**config.mk**
```make
export PLATFORM = asap7
export DESIGN_NAME = clock_divider_n_flat
export DESIGN_NICKNAME = d
export VERILOG_FILES = /design/src/rtl/clock_divider_n_if.sv /design/src/rtl/clock_divider_n.sv /design/src/flat_wrapper.sv
export SDC_FILE = /design/constraint.sdc
export NUM_CORES = 1
export LEC_CHECK = 0
export ABC_AREA = 1
export BUFFER_PORTS_ARGS = -buffer_cell BUFx3_ASAP7_75t_R
export CORE_UTILIZATION = 47
export CORNER = BC
export CTS_BUF_LIST = BUFx16f_ASAP7_75t_R
export DETAILED_ROUTE_END_ITERATION = 8
export PLACE_DENSITY = 0.67
export RECOVER_POWER = 25
export SYNTH_ARGS = -nofsm -noshare
export SYNTH_HDL_FRONTEND = slang
export SYNTH_SLANG_ARGS = --single-unit
```
**constraint.sdc**
```tcl
# times in ps, capacitances in fF
create_clock -name clk -period 810 [get_ports clk]
set_input_delay 162 -clock clk [delete_from_list [all_inputs] [get_ports clk]]
set_output_delay 162 -clock clk [all_outputs]
set_load 0.5 [all_outputs]
```
**src/rtl/clock_divider_n_if.sv**
```systemverilog
// Control/status bundle for clock_divider_n. The en signal exists only when
// CLKDIV_GATE_EN is defined.
interface clock_divider_n_if #(
    parameter int unsigned DIV_W = 8
);
    logic [DIV_W-1:0] div_in;
    logic             div_load;
`ifdef CLKDIV_GATE_EN
    logic             en;
`endif
    logic             out;
    logic             tick;
    logic [DIV_W-1:0] div_active;
    logic             load_pend;
    logic             load_ack;
    logic             div_err;

`ifdef CLKDIV_GATE_EN
    modport master (
        output div_in, div_load, en,
        input  out, tick, div_active, load_pend, load_ack, div_err
    );
    modport slave (
        input  div_in, div_load, en,
        output out, tick, div_active, load_pend, load_ack, div_err
    );
`else
    modport master (
        output div_in, div_load,
        input  out, tick, div_active, load_pend, load_ack, div_err
    );
    modport slave (
        input  div_in, div_load,
        output out, tick, div_active, load_pend, load_ack, div_err
    );
`endif
endinterface

```
**src/rtl/clock_divider_n.sv**
```systemverilog
// Runtime-programmable divide-by-N clock divider with 50% duty for any N >= 2.
// Optional CLKDIV_GATE_EN adds an enable that parks the output low at a period boundary.
module clock_divider_n #(
    parameter int unsigned DIV_W       = 8,
    parameter int unsigned DEFAULT_DIV = 3
) (
    input  logic               clk,
    input  logic               reset,
    clock_divider_n_if.slave   bus
);

    localparam logic [DIV_W-1:0] DEF_DIV = DIV_W'(DEFAULT_DIV);
    localparam logic [DIV_W-1:0] ONE     = DIV_W'(1);
    localparam logic [DIV_W-1:0] TWO     = DIV_W'(2);

    logic [DIV_W-1:0] cnt, cnt_d;
    logic [DIV_W-1:0] div_active, div_active_d;
    logic [DIV_W-1:0] pending, pending_d;
    logic             load_pend, load_pend_d;
    logic             load_ack, load_ack_d;
    logic             div_err, div_err_d;
    logic             tick, tick_d;
    logic             out_p, out_p_d;
    logic             out_n;
    logic             at_end;
    logic             boundary;
    logic             valid_load;
    logic             gate_open;

`ifdef CLKDIV_GATE_EN
    assign gate_open = bus.en;
`else
    assign gate_open = 1'b1;
`endif

    // Next-state: counter, divisor reload, load bookkeeping and output phase.
    always_comb begin
        cnt_d        = cnt;
        div_active_d = div_active;
        pending_d    = pending;
        load_pend_d  = load_pend;
        load_ack_d   = 1'b0;
        div_err_d    = 1'b0;

        at_end     = (cnt >= (div_active - ONE));
        boundary   = at_end && gate_open;
        valid_load = bus.div_load && (bus.div_in >= TWO);

        if (boundary) begin
            cnt_d = '0;
            if (load_pend) begin
                div_active_d = pending;
                load_pend_d  = 1'b0;
                load_ack_d   = 1'b1;
            end
        end else if (!at_end) begin
            cnt_d = cnt + ONE;
        end

        // A load landing on a boundary edge is kept pending for the next one.
        if (valid_load) begin
            pending_d   = bus.div_in;
            load_pend_d = 1'b1;
        end else if (bus.div_load) begin
            div_err_d = 1'b1;
        end

        out_p_d = (cnt_d < (div_active_d >> 1));
        tick_d  = (cnt_d == '0);
    end

    always_ff @(posedge clk or negedge reset) begin
        if (!reset) begin
            cnt        <= DEF_DIV - ONE;
            div_active <= DEF_DIV;
            pending    <= DEF_DIV;
            load_pend  <= 1'b0;
            load_ack   <= 1'b0;
            div_err    <= 1'b0;
            tick       <= 1'b0;
            out_p      <= 1'b0;
        end else begin
            cnt        <= cnt_d;
            div_active <= div_active_d;
            pending    <= pending_d;
            load_pend  <= load_pend_d;
            load_ack   <= load_ack_d;
            div_err    <= div_err_d;
            tick       <= tick_d;
            out_p      <= out_p_d;
        end
    end

    // Half-cycle delayed copy of out_p stretches the high phase for odd N.
    always_ff @(negedge clk or negedge reset) begin
        if (!reset) begin
            out_n <= 1'b0;
        end else begin
            out_n <= out_p;
        end
    end

    assign bus.out        = div_active[0] ? (out_p | out_n) : out_p;
    assign bus.tick       = tick;
    assign bus.div_active = div_active;
    assign bus.load_pend  = load_pend;
    assign bus.load_ack   = load_ack;
    assign bus.div_err    = div_err;

endmodule

```
**src/flat_wrapper.sv**
```systemverilog
// flat-port wrapper written by rule: the top's interface ports become plain ports
module clock_divider_n_flat 
#(
    parameter int unsigned DIV_W       = 8,
    parameter int unsigned DEFAULT_DIV = 3
)
  (clk, reset, bus_div_in, bus_div_load, bus_out, bus_tick, bus_div_active, bus_load_pend, bus_load_ack, bus_div_err);
  clock_divider_n_if #(.DIV_W(DIV_W)) bus_i ();
  input  logic clk;
  input  logic reset;
  input wire logic [$bits(bus_i.div_in)-1:0] bus_div_in;
  input wire logic [$bits(bus_i.div_load)-1:0] bus_div_load;
  output wire logic [$bits(bus_i.out)-1:0] bus_out;
  output wire logic [$bits(bus_i.tick)-1:0] bus_tick;
  output wire logic [$bits(bus_i.div_active)-1:0] bus_div_active;
  output wire logic [$bits(bus_i.load_pend)-1:0] bus_load_pend;
  output wire logic [$bits(bus_i.load_ack)-1:0] bus_load_ack;
  output wire logic [$bits(bus_i.div_err)-1:0] bus_div_err;
  assign bus_i.div_in = bus_div_in;
  assign bus_i.div_load = bus_div_load;
  assign bus_out = bus_i.out;
  assign bus_tick = bus_i.tick;
  assign bus_div_active = bus_i.div_active;
  assign bus_load_pend = bus_i.load_pend;
  assign bus_load_ack = bus_i.load_ack;
  assign bus_div_err = bus_i.div_err;
  clock_divider_n #(.DIV_W(DIV_W), .DEFAULT_DIV(DEFAULT_DIV)) u_core (.clk(clk), .reset(reset), .bus(bus_i));
endmodule
```
==> results.py, run 1 <==
metrics = {
    "yosys": {
        "yosysWarnings": 1,
        "netlist_area_um2": 32.54,
        "syn_inst": 252,
        "synth.distinct_cells": 25,
        "yosysSeqAreaShare_pct": 34.95,
        "syn_area_per_cell_um2": 0.1291,
        "ys_ff_latch": 30,
    },
    "clock_tree": {
        "htree_levels": 2,
        "cts_resized": 0,
        "clkLatencyLatePin_ps": 34,
        "path_clk_slew_ps": 8,
        "cts_hold_buf": 0,
        "cts_buffers": 5,
        "cts_tree": "built",
        "cts_setup_buffers": 0,
        "cts_root_buffer": "BUFx16f",
        "max-clock-path-buffers": 2,
        "cts.sinks": 30,
    },
    "place": {
        "port_buffers": 23,
        "dp.cells": 357,
        "gp_congestion": 0.5447,
        "dpl-instance-area_um2": 36.87,
        "hpwlAfterDp_um": 427.7,
    },
    "cells_and_area": {
        "nets": 315,
        "layout_common_cells": "INVx1, NOR2x1, DFFASRHQNx1, TIEHIx1, NAND2x1",
        "layout-drive-gt1-share_pct": 18.69,
        "multi_input_area_um2": 18.52,
        "regArea_um2": 11.37,
        "n_antenna_cell": 0,
        "fill_cells": 367,
        "final_common_cell": "INVx1",
        "utilization_pct": 57.73,
        "area_growth_pct": 18.73,
        "fin_area_um2": 38.64,
        "stdcell_count": 365,
    },
    "floorplan": {
        "num_io_pins": 24,
        "dieWidth_um": 10.32,
        "die_height_um": 10.32,
        "die_area_um2": 106.5,
        "initial_utilization_pct": 48.63,
        "fp-row-count": 30,
        "core_area_um2": 66.92,
    },
    "setup_path": {
        "endpoint_kind": "output pin",
        "path_max_fanout": 1,
        "rrSetupSlack_ps": 342,
        "cp_slowest_cell": "DFFASRHQNx1",
        "cpPeakStageDelay_ps": 39,
        "path_delay_family": "flip-flops",
        "critPathArrivalTime_ps": 506,
        "r2r_end": "u_core.out_n",
        "worst_r2r_path_depth": 1,
        "timing.critical_path.buf_inv": 1,
        "timing.rr.start": "u_core.out_p",
        "setup.worst_path.start_class": "flip-flop",
        "cp.required_ps": 648,
        "path_cells": "OAI21x1 -> BUFx3",
        "critPathKind": "reg2out",
    },
    "power": {
        "p_clk_share_pct": 63.6,
        "p_leak_nw": 21.84,
        "sw_frac_of_total_pct": 24.77,
        "p_int_uw": 99.21,
        "switchingPower_uw": 32.67,
        "power_density_nw_per_um2": 3414,
        "p_seq_share_pct": 30.1,
        "power_uw": 131.9,
        "ir_drop_uv": 1194,
        "p_comb_share_pct": 6.3,
    },
    "flow_run": {
        "drv_cap": 0,
    },
    "sta": {
        "hold_viol_final": 0,
        "finClkSkew_ps": 4.818,
        "slew_viol_final": 0,
        "worst_pin_slew_ps": 104.8,
        "rsz0062_at_grt": "false",
        "slew_headroom_pct": 67.24,
        "finalSetupViolCount": 0,
        "fin_tns_setup_ps": 0,
    },
    "routing": {
        "drc": 0,
        "wl_per_cell_um": 1.427,
        "m4_wirelength_um": 32,
        "vias": 2118,
        "m2_length_um": 206,
        "wl_um": 521,
        "drt_iter0_drc": 30,
        "antenna_left": 0,
        "routed_via_density": 5.803,
        "wl_m3_um": 264,
        "drtPass1Iterations": 3,
    },
    "global_routing": {
        "grt_pass1_vias": 2120,
        "grt_util_all_layers_pct": 6.602,
        "overflow": 0,
        "grt_pass1_wl_um": 926,
        "grt_max_degree": 31,
    },
    "worst_hold_path": {
        "hold_class": "reg2reg",
        "whs_endpoint": "u_core.pending[2]",
        "hold_depth": 2,
        "worstHoldStart": "u_core.pending[2]",
    },
    "outcome": {
        "status": "finished, final reports clean",
    },
}
cells in the mapped netlist, drive strengths merged:
cell	n	area [µm²]
AND3	3	0.2624
NOR3	5	0.8019
OR4	1	0.1021
INV	43	1.910
NAND2	31	2.945
TIEHI	1	0.04374
OA21	3	0.3062
AOI21	21	2.449
MAJ	1	0.1312
OAI21	26	3.033
DFFASRHQN	30	11.37
NOR2	35	3.178
AND2	10	0.9331
NAND3	13	2.085
BUF	7	0.6998
AO21	16	1.400
XOR2	4	0.6415
OR3	1	0.08748
XNOR2	1	0.1604
logic make-up (layout without fill, tap and decap cells):
logic type | after synthesis | after routing | share of synthesized area [%]
adders and majority gates | 1 | 1 | 0.4032
and+or+nand+nor | 99 | 99 | 31.94
DFF | 30 | 30 | 34.95
buffers and inverters | 50 | 74 | 8.020
AOI/OAI and AO/OA | 66 | 66 | 22.09
xor gates and xnor gates | 5 | 5 | 2.464
other | 1 | 30 | 0.1344
per-stage QoR:
stage / hold slack [ps] / setup slack, ps
after floorplan: 50.27 / 196.7
after global placement: 52.33 / 181.1
after detailed placement: 52.26 / 180.3
after CTS: 52.90 / 141.4
after global routing: 55.24 / 136.4
final: 52.43 / 141.7
worst min-delay path, cell delays in order (launching register included):
cell	delay, ps
DFFASRHQNx1	40
NOR2x1	10
AO21x1	13
final cells by class:
cell class | instances | share of cell area [%]
tie | 30 | 3.396
clock inverter | 4 | 0.5660
sequential | 30 | 29.43
timing repair buffer | 23 | 5.170
multi-input combinational | 171 | 47.92
clock buffer | 5 | 4.151
tap | 60 | 4.528
inverter | 42 | 4.830
worst max path at each step:
stage               endpoint  cells after the start  slack, ps          from
detailed placement   bus_out                      2        180  u_core.out_n
floorplan            bus_out                      1        197  u_core.out_n
finish               bus_out                      2        142  u_core.out_n
CTS                  bus_out                      2        141  u_core.out_n
global route         bus_out                      2        136  u_core.out_n
global placement     bus_out                      2        181  u_core.out_n
sequential cells by signal, indices dropped and copies added (netlist names):
name / flops
u_core.bus.div_err: 1
u_core.out_p: 1
u_core.pending: 8
u_core.bus.div_active: 8
u_core.out_n: 1
u_core.bus.tick: 1
u_core.bus.load_pend: 1
u_core.bus.load_ack: 1
u_core.cnt: 8
power by group through the flow:
stage,logic [mW],registers [mW],clock network [mW]
finish,0.00831,0.0397,0.0839
global route,0.00881,0.0397,0.0867
CTS,0.00834,0.0397,0.0845
detailed placement,0.00832,0.0402,0.000675
global placement,0.00827,0.0402,0.000675
floorplan,0.00544,0.0401,0.000675
metal layers:
layer	GRT usage (%)	part of all wire (%)	vias up
M1	-	-	869
M2	14.30	40	1156
M3	13.34	51	73
M4	1.984	6.1	20
M5	2.453	3.3	0
M6	0	0	0
M7	0	0	-
(Power assumes the default switching activity.)
==> run 2, diff against run 1 <==
Settings changed: PLACE_DENSITY 0.67 to 0.7.
Clock period 810 ps to 610 ps, I/O delays scaled along.
==> results.py, run 2 (synthesis gave the netlist of run 1 again) <==
metrics = {
    "flow_run": {
        "drv_cap": 0,
    },
    "cells_and_area": {
        "utilization_pct": 57.80,
        "nets": 315,
        "multi_input_area_um2": 18.52,
        "layout-drive-gt1-share_pct": 19.02,
        "area_growth_pct": 18.86,
        "reg.largest.list": "u_core.bus.div_active: 8 flops, u_core.cnt: 8 flops, u_core.pending: 8 flops",
        "stdcell_count": 365,
        "final_common_cell": "INVx1",
        "regArea_um2": 11.37,
        "fin_area_um2": 38.68,
        "fill_cells": 389,
        "layout_common_cells": "INVx1, NOR2x1, DFFASRHQNx1, TIEHIx1, NAND2x1",
        "n_antenna_cell": 0,
    },
    "global_routing": {
        "grt_pass1_vias": 2055,
        "grt_pass1_wl_um": 894,
        "overflow": 0,
        "grt_max_degree": 31,
        "grt_util_all_layers_pct": 6.446,
    },
    "clock_tree": {
        "cts.sinks": 30,
        "cts_hold_buf": 0,
        "htree_levels": 2,
        "max-clock-path-buffers": 2,
        "cts_buffers": 5,
        "path_clk_slew_ps": 8,
        "cts_setup_buffers": 0,
        "cts_tree": "built",
        "cts_resized": 0,
        "clkLatencyLatePin_ps": 35,
        "cts_root_buffer": "BUFx16f",
    },
    "place": {
        "dpl-instance-area_um2": 36.87,
        "place_worst_setup_slack_ps": 120.9,
        "port_buffers": 23,
        "dp.cells": 357,
        "gp_congestion": 0.5508,
        "hpwlAfterDp_um": 431.6,
    },
    "power": {
        "p_comb_share_pct": 6.2,
        "p_int_uw": 132.5,
        "p_leak_nw": 21.89,
        "p_clk_share_pct": 64.1,
        "switchingPower_uw": 44.62,
        "power_density_nw_per_um2": 4579,
        "power_uw": 177.1,
        "p_seq_share_pct": 29.7,
        "ir_drop_uv": 1793,
        "sw_frac_of_total_pct": 25.20,
    },
    "floorplan": {
        "dieWidth_um": 10.32,
        "core_area_um2": 66.92,
        "die_height_um": 10.32,
        "initial_utilization_pct": 48.63,
        "num_io_pins": 24,
        "die_area_um2": 106.5,
        "fp-row-count": 30,
    },
    "sta": {
        "slew_headroom_pct": 67.35,
        "hold_viol_final": 0,
        "finalSetupViolCount": 0,
        "setup_ws_ps": 82.35,
        "rsz0062_at_grt": "false",
        "finClkSkew_ps": 5.762,
        "fin_hold_ws_ps": 53.71,
        "fin_tns_setup_ps": 0,
        "worst_pin_slew_ps": 104.5,
        "slew_viol_final": 0,
    },
    "routing": {
        "wl_per_cell_um": 1.433,
        "antenna_left": 0,
        "drt_iter0_drc": 29,
        "wl_um": 523,
        "vias": 2105,
        "routed_via_density": 5.767,
        "drc": 0,
        "drtPass1Iterations": 2,
    },
    "setup_path": {
        "path_depth": 2,
        "setup.worst_path.start_class": "flip-flop",
        "rrSetupSlack_ps": 237,
        "timing.rr.start": "u_core.bus.div_active[0]",
        "path_delay_family": "flip-flops",
        "crit_start": "u_core.out_n",
        "critPathKind": "reg2out",
        "path_cells": "OAI21x1 -> BUFx3",
        "worst_r2r_path_depth": 13,
        "cpPeakStageDelay_ps": 39,
        "r2r_end": "u_core.out_p",
        "timing.critical_path.buf_inv": 1,
        "endpoint": "bus_out",
        "endpoint_kind": "output pin",
        "critPathArrivalTime_ps": 406,
        "cp_slowest_cell": "DFFASRHQNx1",
        "path_max_fanout": 1,
        "cp.required_ps": 488,
    },
    "worst_hold_path": {
        "hold_class": "reg2reg",
    },
    "outcome": {
        "status": "finished, final reports clean",
    },
}
run 2: power by group through the flow:
stage | sequential (mW) | combinational, mW | clock, mW
2_1_floorplan | 0.0532 | 0.00722 | 0.000897
3_3_place_gp | 0.0534 | 0.0109 | 0.000897
3_5_place_dp | 0.0533 | 0.0111 | 0.000897
4_1_cts | 0.0526 | 0.0111 | 0.115
5_1_grt | 0.0527 | 0.0117 | 0.117
6_report | 0.0526 | 0.0110 | 0.113
run 2: worst register-to-register path: stages, from the launching register on:
cell         delay, ps
DFFASRHQNx1         59
NAND2x2             33
NOR3x1              36
NAND3x1             24
AOI21x1             13
OAI21x1             21
INVx1               12
AOI21x1             43
NOR2x2              38
NAND2x1             21
OAI21x1             16
OAI21x1             18
NOR2x1              14
AOI21x1             10
run 2: final cells by class:
class / instances / share of cell area, %
tap: 60 / 4.523
timing repair buffer: 23 / 5.164
tie: 30 / 3.392
sequential: 30 / 29.40
clock buffer: 5 / 4.146
clock inverter: 4 / 0.6785
multi-input combinational: 171 / 47.87
inverter: 42 / 4.825
run 2: per-layer routing:
metal | GRT usage, % | routed length, µm | up-vias
M7 | 0 | 0 | -
M6 | 0 | 0 | 0
M5 | 2.453 | 17 | 0
M4 | 1.984 | 36 | 20
M3 | 13.34 | 273 | 80
M2 | 13.51 | 196 | 1136
M1 | - | - | 869
run 2: worst min-delay path by stage:
stage,from,end,slack [ps],cells past startpoint
floorplan,u_core.pending[3],u_core.pending[3],50,2
global placement,u_core.pending[3],u_core.pending[3],53,2
detailed placement,u_core.pending[3],u_core.pending[3],52,2
CTS,u_core.pending[2],u_core.pending[2],54,2
global route,u_core.pending[3],u_core.pending[3],55,2
finish,u_core.pending[3],u_core.pending[3],54,2
